### config.mk
export PLATFORM = asap7
export DESIGN_NAME = ref_block_reader
export DESIGN_NICKNAME = d
export VERILOG_FILES = /design/src/rtl/ref_reader_pkg.sv /design/src/rtl/ref_block_assembler.sv /design/src/rtl/ref_block_reader.sv
export SDC_FILE = /design/constraint.sdc
export NUM_CORES = 1
export LEC_CHECK = 0
export ABC_CLOCK_PERIOD_IN_PS = 2030
export BUFFER_PORTS_ARGS = -buffer_cell BUFx2_ASAP7_75t_R
export CORE_MARGIN = 1.2
export CORE_UTILIZATION = 55
export CORNER = TC
export CTS_BUF_LIST = BUFx16f_ASAP7_75t_R
export DETAILED_ROUTE_END_ITERATION = 12
export MAX_ROUTING_LAYER = M5
export PLACE_DENSITY = 0.82
export SLEW_MARGIN = 20
export SYNTH_ARGS = -nofsm -noshare
export SYNTH_HDL_FRONTEND = slang
export SYNTH_SLANG_ARGS = --single-unit
### constraint.sdc
# times in ps, capacitances in fF
create_clock -name clk -period 2030 [get_ports clk]
set_clock_uncertainty 5 [all_clocks]
set_input_delay 101.5 -clock clk [delete_from_list [all_inputs] [get_ports clk]]
set_output_delay 101.5 -clock clk [all_outputs]
set_load 10 [all_outputs]
### src/rtl/ref_reader_pkg.sv
// ref_reader_pkg: shared state encodings, defaults and beat-count helper for the reference reader
package ref_reader_pkg;
  localparam int ADDR_WIDTH_DEF = 25;
  localparam logic [1:0] IDLE = 2'd0;
  localparam logic [1:0] FETCH = 2'd1;
  localparam logic [1:0] PRESENT = 2'd2;
  function automatic int beats_of(input int ref_length, input int dram_width);
    return 2 * ref_length / dram_width;
  endfunction
endpackage

### src/rtl/ref_block_assembler.sv
// ref_block_assembler: collects in-order DRAM beats into one reference block, beat 0 in the LSBs
module ref_block_assembler #(
  parameter int BEATS = 4,
  parameter int DRAM_WIDTH = 128
) (
  input  logic                        clk,
  input  logic                        rst,
  input  logic                        clr,
  input  logic                        wr,
  input  logic [DRAM_WIDTH-1:0]       data,
  output logic [BEATS*DRAM_WIDTH-1:0] block,
  output logic                        full,
  output logic                        last
);
  localparam int CW = BEATS > 1 ? $clog2(BEATS) : 1;
  logic [CW-1:0] resp_cnt;
  assign last = wr && resp_cnt == CW'(BEATS - 1);
  always_ff @(posedge clk or posedge rst)
    if (rst) begin
      block <= '0;
      resp_cnt <= '0;
      full <= 1'b0;
    end else begin
      if (clr) full <= 1'b0;
      if (wr) begin
        block[resp_cnt*DRAM_WIDTH +: DRAM_WIDTH] <= data;
        resp_cnt <= last ? '0 : resp_cnt + CW'(1);
      end
      if (last) full <= 1'b1;
    end
endmodule

### src/rtl/ref_block_reader.sv
// ref_block_reader: fetches reference blocks from DRAM and hands them to the SW engine.
// REF_PREFETCH_EN: adds a second block buffer so the next block is fetched while one is presented.
module ref_block_reader
  import ref_reader_pkg::*;
#(
  parameter int REF_LENGTH = 256,
  parameter int DRAM_WIDTH = 128,
  parameter int ADDR_WIDTH = ADDR_WIDTH_DEF
) (
  input  logic                    clk,
  input  logic                    rst,
  input  logic [ADDR_WIDTH-1:0]   ref_addr_in,
  input  logic [ADDR_WIDTH-1:0]   ref_length_in,
  input  logic                    ref_info_valid_in,
  output logic                    busy_out,
  output logic                    done_out,
  output logic [ADDR_WIDTH-1:0]   dram_rd_addr_out,
  output logic                    dram_rd_req_out,
  input  logic                    dram_rd_ack_in,
  input  logic [DRAM_WIDTH-1:0]   dram_rd_data_in,
  input  logic                    dram_rd_data_valid_in,
  output logic [2*REF_LENGTH-1:0] ref_seq_block_out,
  output logic                    ref_seq_block_valid_out,
  input  logic                    ref_seq_block_rdy_in
);
  localparam int BEATS = beats_of(REF_LENGTH, DRAM_WIDTH);
  localparam int BW = 2 * REF_LENGTH;
  localparam int RW = BEATS > 1 ? $clog2(BEATS) : 1;
  localparam int OW = $clog2(2 * BEATS + 1);
`ifdef REF_PREFETCH_EN
  localparam logic PF = 1'b1;
`else
  localparam logic PF = 1'b0;
`endif
  localparam int NBUF = PF ? 2 : 1;
  logic [1:0] state;
  logic [ADDR_WIDTH-1:0] addr, req_left, pres_left;
  logic [RW-1:0] req_cnt;
  logic [OW-1:0] out_cnt;
  logic req_sel, wr_sel, rd_sel;
  logic [1:0] alloc, full, last;
  logic [BW-1:0] blk [2];
  logic ack_ok, dv_ok, accept, last_any, fin;
  // a buffer is claimed by its first ack and released when its block is accepted
  assign dram_rd_req_out = state != IDLE && req_left != '0 && (req_cnt != '0 || !alloc[req_sel]);
  assign ack_ok = dram_rd_req_out && dram_rd_ack_in;
  assign dv_ok = dram_rd_data_valid_in && out_cnt != '0;
  assign accept = state == PRESENT && ref_seq_block_rdy_in;
  assign last_any = |last;
  assign fin = pres_left == ADDR_WIDTH'(1);
  assign busy_out = state != IDLE;
  assign ref_seq_block_valid_out = state == PRESENT;
  assign ref_seq_block_out = blk[rd_sel];
  assign dram_rd_addr_out = addr;
  for (genvar i = 0; i < 2; i++) begin : g_buf
    if (i < NBUF) begin : g_asm
      ref_block_assembler #(.BEATS(BEATS), .DRAM_WIDTH(DRAM_WIDTH)) u_asm (
        .clk(clk),
        .rst(rst),
        .clr(accept && rd_sel == 1'(i)),
        .wr(dv_ok && wr_sel == 1'(i)),
        .data(dram_rd_data_in),
        .block(blk[i]),
        .full(full[i]),
        .last(last[i])
      );
    end else begin : g_none
      assign blk[i] = '0;
      assign full[i] = 1'b0;
      assign last[i] = 1'b0;
    end
  end
  always_ff @(posedge clk or posedge rst)
    if (rst) begin
      state <= IDLE;
      addr <= '0;
      req_left <= '0;
      pres_left <= '0;
      req_cnt <= '0;
      out_cnt <= '0;
      req_sel <= 1'b0;
      wr_sel <= 1'b0;
      rd_sel <= 1'b0;
      alloc <= '0;
      done_out <= 1'b0;
    end else begin
      done_out <= 1'b0;
      out_cnt <= out_cnt + OW'(ack_ok) - OW'(dv_ok);
      if (last_any) wr_sel <= wr_sel ^ PF;
      if (accept) begin
        alloc[rd_sel] <= 1'b0;
        rd_sel <= rd_sel ^ PF;
        pres_left <= pres_left - ADDR_WIDTH'(1);
      end
      if (ack_ok) begin
        addr <= addr + ADDR_WIDTH'(1);
        if (req_cnt == '0) alloc[req_sel] <= 1'b1;
        req_cnt <= req_cnt == RW'(BEATS - 1) ? '0 : req_cnt + RW'(1);
        if (req_cnt == RW'(BEATS - 1)) begin
          req_left <= req_left - ADDR_WIDTH'(1);
          req_sel <= req_sel ^ PF;
        end
      end
      if (state == IDLE && ref_info_valid_in) begin
        done_out <= ref_length_in == '0;
        state <= ref_length_in == '0 ? IDLE : FETCH;
        addr <= ref_addr_in;
        req_left <= ref_length_in;
        pres_left <= ref_length_in;
      end else if (state == FETCH && last_any) state <= PRESENT;
      else if (accept) begin
        done_out <= fin;
        state <= fin ? IDLE : (full[~rd_sel] || last_any) ? PRESENT : FETCH;
      end
    end
endmodule
# ---- After elaboration in Yosys (flattened, before gate mapping)
# Index checks and enable logic that the tools add are counted.
dict set report totals {
  reg_bits 600
  input_bits 184
  output_inout_bits 541
}
dict set report op_classes {
  n_addsub 8
  eq_ne 5
  shifts 2
  n_mux 22
  reduce_logical 22
}
# operator n
set op_table {}
lappend op_table {{bitwise mux 512 bit} 1}
lappend op_table {{variable shift 128 x 34 -> 512 bit (first input constant)} 1}
lappend op_table {{variable part select 128 x 34 -> 512 bit} 1}
lappend op_table {{two-way mux 25 bit} 7}
lappend op_table {{subtractor 25 x 1 -> 25 bit (second input constant)} 2}
lappend op_table {{negation 9 -> 34 bit} 1}
lappend op_table {{adder 25 x 1 -> 25 bit (second input constant)} 1}
lappend op_table {{== test 25 x 1 -> 1 bit (second input constant)} 1}
lappend op_table {{logical NOT 25 bit} 1}
lappend op_table {{nonzero test 25 bit} 1}
lappend op_table {{two-way mux 2 bit} 7}
lappend op_table {{nonzero test 2 bit} 5}
lappend op_table {{logical AND 1 bit} 8}
lappend op_table {{two-way mux 1 bit} 7}
lappend op_table {{== test 2 bit (second input constant)} 3}
lappend op_table {{adder 2 x 1 -> 2 bit (second input constant)} 2}
lappend op_table {{adder 4 x 1 -> 4 bit} 1}
lappend op_table {{logical NOT 2 bit} 2}
lappend op_table {{nonzero test 4 bit} 1}
lappend op_table {{subtractor 4 x 1 -> 4 bit} 1}
lappend op_table {{nonzero test 3 bit} 1}
lappend op_table {{== test 2 x 1 -> 1 bit (second input constant)} 1}
lappend op_table {{AND reduction 2 bit} 1}
lappend op_table {{logical NOT 1 bit} 1}
lappend op_table {{logical OR 1 bit} 1}

# ---- Longest topological paths before layout
# Gate-level depths: netlist of the first run.
dict set report depth {
  depth_word 8
  mapped_depth 10
}

# ---- Hierarchy
# Synthesis of the first run repeated with hierarchy kept, for this count alone.
dict set report unflattened {
  hier_cells 2797
  hier_area_um2 407.467
}
# mod instances cells_per_inst area_each_um2 seq_area_each_um2
set modules_own_cells {}
lappend modules_own_cells {ref_block_assembler 1 2253 330.937 195.226}
lappend modules_own_cells {ref_block_reader 1 544 76.530 32.222}

# ---- Least setup slack after synthesis of the first run
# No wires, ideal clock.
dict set report synth_path {
  path_type {register -> register}
  from {register state[0]}
  to {register out_cnt[2]}
  setup_ps 18.9
  arrival_ps 398.1
  required_time_ps 2006.1
  slack_ps 1608.0
  path_stages_with_launch 11
  path_cell_list {DFFASRHQNx1 -> AND2x2 -> INVx1 -> OA211x2 -> OA31x2 -> BUFx4f -> XNOR2x2 -> OR2x2 -> FAx1 -> XNOR2x2 -> XNOR2x2}
}
dict set report synth_via {
  elab_chain_len 6
}
# element line
set synth_rtl {}
lappend synth_rtl {{from (decl)} ref_block_reader.sv:36} ;# logic [1:0] state;
lappend synth_rtl {{from (signal assigned)} ref_block_reader.sv:106} ;# state <= ref_length_in == '0 ? IDLE : FETCH;
lappend synth_rtl {{from (signal assigned)} ref_block_reader.sv:113} ;# state <= fin ? IDLE : (full[~rd_sel] || last_any) ? PRESENT : FETCH;
lappend synth_rtl {{nonzero test 2 bit} n/a}
lappend synth_rtl {{named net busy_out} ref_block_reader.sv:15} ;# output logic busy_out,
lappend synth_rtl {{logical AND 1 bit (2 in a row)} ref_block_reader.sv:45} ;# assign dram_rd_req_out = state != IDLE && req_left != '0 && (req_cnt != '0 || !alloc[req_sel]);
lappend synth_rtl {{logical AND 1 bit} ref_block_reader.sv:46} ;# assign ack_ok = dram_rd_req_out && dram_rd_ack_in;
lappend synth_rtl {{adder 4 x 1 -> 4 bit} ref_block_reader.sv:88} ;# out_cnt <= out_cnt + OW'(ack_ok) - OW'(dv_ok);
lappend synth_rtl {{subtractor 4 x 1 -> 4 bit} ref_block_reader.sv:88}
lappend synth_rtl {{to (signal assigned)} ref_block_reader.sv:88}
lappend synth_rtl {{to (decl)} ref_block_reader.sv:39} ;# logic [OW-1:0] out_cnt;
# The timed path passes the listed nets, and every way through them passes these cells.
# A chain may end at the register's enable or synchronous reset.

# ---- Worst setup path after layout of the first run
dict set report layout_path {
  from {register out_cnt[0]}
  to {register g_buf[0].g_asm.u_asm.block[319]}
}
dict set report layout_via {
  elab_chain_len 2
}
# element line
set layout_rtl {}
lappend layout_rtl {{nonzero test 4 bit} ref_block_reader.sv:47} ;# assign dv_ok = dram_rd_data_valid_in && out_cnt != '0;
lappend layout_rtl {{logical AND 1 bit} ref_block_reader.sv:47}
lappend layout_rtl {{to (signal, indexed assignment)} ref_block_assembler.sv:26} ;# block[resp_cnt*DRAM_WIDTH +: DRAM_WIDTH] <= data;
lappend layout_rtl {{to (decl)} ref_block_assembler.sv:11} ;# output logic [BEATS*DRAM_WIDTH-1:0] block,
# Every way passes these cells.

==> run metrics, run 1 <==
Worst-Margin Slew 270.1 ps; routability-driven placement congestion ratio 0.6457; Post-synth ARST share 100.0%; setup repair bufs after CTS 0; clock sink count 599; CP Max Fanout 107; Slew headroom 15.59%; placed instance area 471.4 um2; startpoint types flip-flop; GR Util All Layers 18.45%; fin nets 4154; drt wl/cell 2.459 um; post-synthesis cell type count 40; DRC viols 0; register bit total from synthesis 599; Worst-path clk slew 20 ps; DR pass1 iterations 4; aggregate global routing overflow 0; Final TNS setup 0 ps; post-cts resize count 0; RSZ-0062 raised after global routing false; Ys Warns 1; post-route cell area 484.9 um2; largest net degree at the start of global routing 125; peak supply drop 2.559 mV; total power 2.248 mW; vias in the first global route 26200; R2R Setup Slk 1528 ps; hpwl dp 7774 um; TritonCTS buffer count 31; crit path time final 502.2 ps; Fmax 1991 MHz; Core Box Area 705.8 um2; critical-path cell list AND4x1, OR2x2, INVx1, AND3x1, BUFx3, BUFx6f, NOR2x1, AO21x1; most instantiated library cell after synthesis DFFASRHQNx1; Die Area 850.5 um2; first-pass GRT wire length 15450 um; CTS tree done; Mapped Cells 2737; WP data arrival 568 ps; Clock Tree Buf Depth 3; area share of the leading cell type in the synthesized netlist 57.64%; Area Growth Syn to Fin 23.10%; final worst-path cycle share 24.74%; synthesized cell area 394.0 um2; Skew-Pair Late Insertion Delay 87 ps; Rows 98; crit path capture type flip-flop; Crit path largest cell delay 83 ps; root buf cell BUFx16f; top post-synthesis cells by count DFFASRHQNx1 (599), AO21x1 (592), INVx1 (584); Cell Pwr Density 4636 mW/mm2; share of cells above drive strength 1 25.62%; Iter 0 DRT Violations 984; largest cells by area after synthesis DFFASRHQNx1 (58%), AO21x1 (13%), NOR2x1 (8.8%), INVx1 (6.5%), AND2x2 (3.4%); Hold Fails Final Rpt 0; routed wire length 10420 um; CTS H-tree lvls 1; r2r startpoint out_cnt[0]$_DFF_PP0_; Initial Util 55.81%; via count 29740; Max stage delay cell, worst path BUFx3; Setup crit start out_cnt[0]$_DFF_PP0_; Final ANT Viol Nets 0; Post-CTS Hold Fix Bufs 0; Seq/Total Area, Yosys 57.64%; vias per inst 7.016; Most used DFF post-synth DFFASRHQNx1; Lkg Pwr 305.3 nW; port buffer count 724; Final setup viols 0; Hold Startpoint ref_addr_in[2]; Antenna diodes 0; status completed; min-delay worst type primary input to flip-flop; Critical Path RT 2096 ps; cell accounting for the most synthesized area DFFASRHQNx1; CP Class flip-flop to flip-flop; die width 29.16 um; Syn Area/Cell 0.1439 um2; max cap viols 0; die height 29.16 um; Boundary Pins 725; Pins Over Slew Limit 0
==> flip-flops by register name, summed over array words and instances, names as in the netlist <==
register and count:
state 2, req_left 25, dram_rd_addr_out 25, g_buf.g_asm.u_asm.block 512, done_out 1, alloc 1
g_buf.g_asm.u_asm.resp_cnt 2, out_cnt 4, req_cnt 2, pres_left 25
==> worst paths after layout <==
kind                            cells after the start                                           to
max in group asynchronous                           5  g_buf[0].g_asm.u_asm.block[491]$_DFFE_PP0P_
worst min register to register                      1                     req_left[11]$_DFFE_PP0P_
worst max register to register                      8  g_buf[0].g_asm.u_asm.block[319]$_DFFE_PP0P_
worst min-delay path                                3              dram_rd_addr_out[2]$_DFFE_PP0P_
worst max-delay path                                8  g_buf[0].g_asm.u_asm.block[319]$_DFFE_PP0P_
min in group asynchronous                           2  g_buf[0].g_asm.u_asm.block[258]$_DFFE_PP0P_
==> cells in the final DEF, fill, tap and decap left out, types with 13 or more instances in the layout <==
master,instances
AND4x1,13
BUFx16f,32
NOR2x1,396
AND2x2,152
AO21x1,592
INVx1,584
DFFASRHQNx1,599
AO221x1,19
AND3x1,38
BUFx2,724
AOI21x1,19
AO32x1,30
OAI21x1,20
TIEHIx1,599
OA21x2,15
OR3x1,17
OR2x2,14
==> per-layer routing <==
layer	share of wire, %	vias up	GRT usage (%)	routed length (um)
M7	0	-	-	0
M6	0	0	-	0
M5	4.8	0	3.719	502
M4	18	517	5.911	1826
M3	47	2899	27.88	4907
M2	31	15960	32.59	3188
M1	-	10360	-	-
==> cell type report <==
type	instances	area, um2
well taps	246	7.173
tie cells	599	26.20
repair buffers	749	56.77
clock inverters	26	1.939
clock buffers	31	9.944
inverters	584	25.59
flip-flops and latches	599	227.1
multi-input cells	1405	130.3
fillers	3606	220.9
==> logic make-up after synthesis <==
group	Yosys count	share of synthesized area (%)
AO/OA/AOI/OAI	719	17.27
XOR/XNOR	13	0.5329
adder cells (fa/ha/maj)	1	0.05181
buffers and inverters	732	9.286
flip-flops	599	57.64
other	1	0.01110
AND/OR/NAND/NOR	672	15.21
==> where the power goes <==
| group | total [mW] | internal [mW] | leakage [nW] | switching (mW) |
|---|---|---|---|---|
| combinational | 1.31 | 0.392 | 186 | 0.919 |
| clock | 0.234 | 0.110 | 17.9 | 0.124 |
| sequential | 0.703 | 0.582 | 102 | 0.121 |
| total | 2.25 | 1.08 | 305 | 1.16 |
==> through the flow <==
step	std cells	util (%)	hold slack, ps	setup slack [ps]
floorplan	3335	-	52.18	247.3
global placement	4178	66.79	55.69	1533
detailed placement	4178	66.79	57.01	1524
CTS	4235	68.47	28.53	1546
global route	4239	68.70	30.04	1518
finish	4239	68.70	33.99	1528
==> critical path, delay by kind of cell (launching register included) <==
| family | cells | cell delay [ps] |
|---|---|---|
| buffers and inverters | 3 | 188 |
| AND/OR/NAND/NOR | 4 | 121 |
| AO/OA/AOI/OAI | 1 | 29 |
| flip-flops | 1 | 75 |
(Power assumes the default switching activity.)
==> run 2: changes to the inputs <==
Settings changed: ABC_AREA set to 1, ABC_CLOCK_PERIOD_IN_PS 2030 to 485.
Clock period 2030 ps to 485 ps, I/O delays scaled along.
==> run metrics, run 2 <==
Skew-Pair Late Insertion Delay 79 ps; port buffer count 724; most frequent cells in the layout BUFx2 (1320), INVx1 (605), DFFASRHQNx1 (599), TIEHIx1 (599), NOR2x1 (563); Syn Area/Cell 0.1427 um2; aggregate global routing overflow 0; largest cells by area after synthesis DFFASRHQNx1 (56%), NOR2x1 (12%), AO21x1 (12%), INVx1 (6.5%), BUFx2 (2.3%); Worst-Margin Slew 220.3 ps; cell accounting for the most synthesized area DFFASRHQNx1; TritonCTS buffer count 34; crit path capture type flip-flop; Pins Over Slew Limit 0; CTS tree done; Setup crit start req_left[0]$_DFFE_PP0P_; top post-synthesis cells by count INVx1 (602), DFFASRHQNx1 (599), NOR2x1 (563); Final ANT Viol Nets 0; fin nets 4867; Post-CTS Hold Fix Bufs 594; die height 29.50 um; critical-path cell list AND4x2, NAND2x2, NOR2x2, AOI21x1, NAND2x1, NAND2x1, AOI21x1, AO21x1, BUFx2; post-cts resize count 0; root buf cell BUFx16f; DR pass1 iterations 4; Crit path largest cell delay 77 ps; crit path time final 422.3 ps; CTS H-tree lvls 2; GR Util All Layers 19.62%; startpoint types flip-flop; post-synthesis cell type count 36; CP Max Fanout 11; commonest non-fill, non-tap cell in the layout BUFx2; Hold Startpoint dram_rd_data_in[118]; Max stage delay cell, worst path DFFASRHQNx1; share of cells above drive strength 1 32.70%; Core Box Area 723.2 um2; clock sink count 599; Initial Util 55.86%; largest net degree at the start of global routing 181; Antenna diodes 0; die width 29.50 um; Rows 99; synthesized cell area 403.9 um2; Most used DFF post-synth DFFASRHQNx1; Fmax 2368 MHz; CP Class flip-flop to flip-flop; final worst-path cycle share 87.08%; GR Util M3 31.49%; Seq/Total Area, Yosys 56.22%; Final TNS setup 0 ps; Worst-path clk slew 22 ps; Iter 0 DRT Violations 780; M4 Use GR 4.726%; DRC viols 0; Final setup viols 0; max reg flops 512; hpwl dp 7680 um; vias in the first global route 30140; Clock Tree Buf Depth 3; Hold Fails Final Rpt 0; Final Core Density 74.92%; Slew headroom 31.15%; Mapped Cells 2830; r2r startpoint req_left[0]$_DFFE_PP0P_; peak supply drop 16.20 mV; routability-driven placement congestion ratio 0.6494; GR peak layer M2; register bit total from synthesis 599; Critical Path RT 538 ps; status completed; drt wl/cell 2.268 um; setup repair bufs after CTS 0; Area Growth Syn to Fin 34.13%; WP data arrival 475 ps; Die Area 870.2 um2; via count 32830; max cap viols 0; area share of the leading cell type in the synthesized netlist 56.22%; Ys Warns 1; routed wire length 11240 um; M2 usage 33.86%; min-delay worst type primary input to flip-flop; Post-synth ARST share 100.0%; Boundary Pins 725; most instantiated library cell after synthesis INVx1; Cell Pwr Density 17890 mW/mm2; Largest Register g_buf.g_asm.u_asm.block; vias per inst 6.625; Lkg Pwr 355.7 nW; first-pass GRT wire length 16830 um; RSZ-0062 raised after global routing false
==> run 2: final timing paths <==
| kind | end | slack [ps] | depth (start not counted) |
|---|---|---|---|
| max | dram_rd_addr_out[0]$_DFFE_PP0P_ | 63 | 9 |
| min | g_buf[0].g_asm.u_asm.block[374]$_DFFE_PP0P_ | 4 | 4 |
| max reg2reg | dram_rd_addr_out[0]$_DFFE_PP0P_ | 63 | 9 |
| min reg2reg | dram_rd_addr_out[1]$_DFFE_PP0P_ | 60 | 1 |
| max in group asynchronous | g_buf[0].g_asm.u_asm.block[175]$_DFFE_PP0P_ | 243 | 7 |
| min in group asynchronous | g_buf[0].g_asm.u_asm.block[29]$_DFFE_PP0P_ | 10 | 5 |
==> run 2: worst max-delay path, delay by kind of cell (launching register included) <==
family                 cells  cell delay, ps
AO/OA/AOI/OAI              3              73
buffers and inverters      1              19
flip-flops                 1              77
AND/OR/NAND/NOR            5             224
==> run 2: cell type report <==
| class | count | area, um2 |
|---|---|---|
| clock buffers | 37 | 11.87 |
| clock inverters | 24 | 1.487 |
| fillers | 3025 | 181.4 |
| inverters | 602 | 26.52 |
| multi-input cells | 1487 | 139.5 |
| flip-flops and latches | 599 | 227.1 |
| well taps | 248 | 7.232 |
| tie cells | 599 | 26.20 |
| repair buffers | 1359 | 101.9 |
==> run 2: per-layer routing <==
metal  share of wire, %  wire length [um]
M2                   29              3272
M6                    0                 0
M4                   16              1849
M7                    0                 0
M3                   50              5580
M5                  4.8               536
==> run 2: kinds of logic after synthesis <==
| kind of cell | count (synthesis) | synth area share (%) |
|---|---|---|
| fa+ha+maj | 1 | 0.05053 |
| xor+xnor | 44 | 1.747 |
| buf+inv | 743 | 9.244 |
| flops | 599 | 56.22 |
| simple gates | 755 | 16.72 |
| compound gates | 687 | 16.01 |
| other cells | 1 | 0.01083 |
==> run 2: report_power, final <==
| part | leakage, nW | switching (mW) | total (mW) | internal [mW] |
|---|---|---|---|---|
| Combinational | 232 | 3.90 | 5.70 | 1.80 |
| Sequential | 103 | 0.543 | 2.93 | 2.39 |
| Clock | 20.3 | 0.520 | 1.06 | 0.540 |
==> run 2: per-stage QoR <==
step / instances / hold WS, ps / setup WS, ps / power [mW] / cell area (um2)
2_1_floorplan: 3428 / 24.85 / 46.21 / 7.238 / 430.1
3_3_place_gp: 4296 / 43.84 / 96.89 / 8.273 / 484.1
3_5_place_dp: 4296 / 44.10 / 90.45 / 8.325 / 484.1
4_1_cts: 4951 / 0.02593 / 74.68 / 9.615 / 540.7
5_1_grt: 4955 / 0.7357 / 49.85 / 9.923 / 541.8
6_report: 4955 / 4.086 / 62.65 / 9.691 / 541.8
==> run 3: changes to the inputs <==
Settings changed: ABC_AREA 1 to not set, ABC_CLOCK_PERIOD_IN_PS 485 to 450.
Clock period 485 ps to 450 ps, I/O delays scaled along.
==> run metrics, run 3 (same netlist as run 1, synthesis figures left out) <==
die height 29.16 um; Iter 0 DRT Violations 959; Worst R2R Path Depth 9; CTS tree done; WP data arrival 493 ps; die width 29.16 um; CTS H-tree lvls 2; Initial Util 55.81%; Largest Register g_buf.g_asm.u_asm.block; Die Area 850.5 um2; RSZ-0062 raised after global routing false; aggregate global routing overflow 0; drt wl/cell 2.415 um; Hold Startpoint dram_rd_data_in[33]; share of cells above drive strength 1 35.66%; Post-CTS Hold Fix Bufs 607; DRC viols 0; crit path capture type flip-flop; Final TNS setup 0 ps; via count 33720; TritonCTS buffer count 34; Worst Hold End g_buf[0].g_asm.u_asm.block[33]$_DFFE_PP0P_; Pins Over Slew Limit 0; largest net degree at the start of global routing 150; Clock Tree Buf Depth 3; post-cts resize count 0; routed wire length 11760 um; commonest non-fill, non-tap cell in the layout BUFx2; hpwl dp 7873 um; NetSw 5.394 mW; min-delay worst type primary input to flip-flop; CP Class flip-flop to flip-flop; r2r startpoint out_cnt[0]$_DFF_PP0_; Comb power frac 59.1%; Antenna diodes 0; setup repair bufs after CTS 0; internal power 5.198 mW; Hold Fails Final Rpt 0; CP Max Fanout 92; switching portion of total power 50.93%; final worst-path cycle share 95.13%; fin nets 4783; status completed; Rows 98; Critical Path RT 515 ps; Final ANT Viol Nets 0; startpoint types flip-flop; most frequent cells in the layout BUFx2 (1331), DFFASRHQNx1 (599), TIEHIx1 (599); clock network fraction of design power 10.9%; Final setup viols 0; Worst-Margin Slew 226.5 ps; Slew headroom 29.21%; FF-to-FF End g_buf[0].g_asm.u_asm.block[176]$_DFFE_PP0P_; Worst Hold Depth 4; Lkg Pwr 354.4 nW; Area Growth Syn to Fin 35.29%; Sequential Power Share 30.0%; Final Core Density 75.51%; Boundary Pins 725; routability-driven placement congestion ratio 0.6658; max cap viols 0; DR pass1 iterations 4; total power 10.59 mW; port buffer count 724; root buf cell BUFx16f; Worst-path clk slew 21 ps; vias per inst 6.927; R2R Setup Slk 22 ps; clock sink count 599; Core Box Area 705.8 um2; crit path time final 428.1 ps; peak supply drop 14.71 mV; vias in the first global route 30280; max reg flops 512; GR Util All Layers 20.98%; Skew-Pair Late Insertion Delay 78 ps; Fmax 2336 MHz; Cell Pwr Density 19870 mW/mm2; first-pass GRT wire length 17610 um
==> run 3: cell count changes in the layout (fill, tap and decap cells not counted), moves of 27 or more <==
cell     delta
AND2x2    +105
AO21x1     +38
AO32x1     +27
NAND2x1    -57
NOR2x1    -167
XOR2x2     -34
==> run 3: worst max path at each step <==
| stage | depth (start not counted) | startpoint | slack [ps] | to |
|---|---|---|---|---|
| 6_report | 9 | out_cnt[0]$_DFF_PP0_ | 22 | g_buf[0].g_asm.u_asm.block[176]$_DFFE_PP0P_ |
| 5_1_grt | 9 | out_cnt[3]$_DFF_PP0_ | 17 | g_buf[0].g_asm.u_asm.block[176]$_DFFE_PP0P_ |
| 4_1_cts | 9 | state[0]$_DFFE_PP0P_ | 70 | out_cnt[2]$_DFF_PP0_ |
| 3_5_place_dp | 9 | state[0]$_DFFE_PP0P_ | 78 | out_cnt[2]$_DFF_PP0_ |
| 3_3_place_gp | 9 | state[0]$_DFFE_PP0P_ | 83 | out_cnt[2]$_DFF_PP0_ |
| 2_1_floorplan | 1 | rst | 13 | alloc[0]$_DFF_PP0_ |
==> run 3: layer usage <==
layer | wire length (um) | part of all wire, % | vias up | global-route usage [%]
M2 | 3234 | 28 | 17770 | 34.59
M3 | 5784 | 49 | 3691 | 33.28
M5 | 658 | 5.6 | 0 | 5.079
M4 | 2081 | 18 | 642 | 6.384
M1 | - | - | 11620 | -
M6 | 0 | 0 | 0 | -
M7 | 0 | 0 | - | -
==> run 3: cell type report <==
type / count / area [um2]
tie: 599 / 26.20
inverter: 584 / 25.72
fill: 2805 / 172.9
clock buffer: 37 / 11.87
timing repair buffer: 1375 / 103.0
multi-input combinational: 1405 / 130.3
tap: 246 / 7.173
sequential: 599 / 227.1
clock inverter: 23 / 1.648
==> run 3: power groups by stage <==
stage	clock network, mW	logic (mW)	registers (mW)
after detailed placement	0	5.90	3.19
after global routing	1.19	6.42	3.22
final	1.15	6.26	3.18
after floorplan	0	4.76	3.13
after CTS	1.15	6.19	3.16
after global placement	0	5.86	3.18
==> run 3: critical path, cell delays in order, from the launching register on <==
cell and delay (ps):
DFFASRHQNx1 76, AND4x1 26, OR2x2 30, INVx1 25
AND3x1 46, BUFx24 36, BUFx24 29, NOR2x1 29
AO21x1 27, BUFx2 20
==> run 3: through the flow <==
step / hold slack [ps] / area [um2] / instances / setup WS [ps]
6_report: 3.597 / 533.0 / 4868 / 21.94
5_1_grt: 0.5711 / 533.0 / 4868 / 17.11
4_1_cts: 0.002144 / 532.1 / 4866 / 70.17
3_5_place_dp: 46.90 / 474.3 / 4199 / 77.97
3_3_place_gp: 46.38 / 474.3 / 4199 / 82.63
2_1_floorplan: 25.40 / 420.2 / 3335 / 12.96
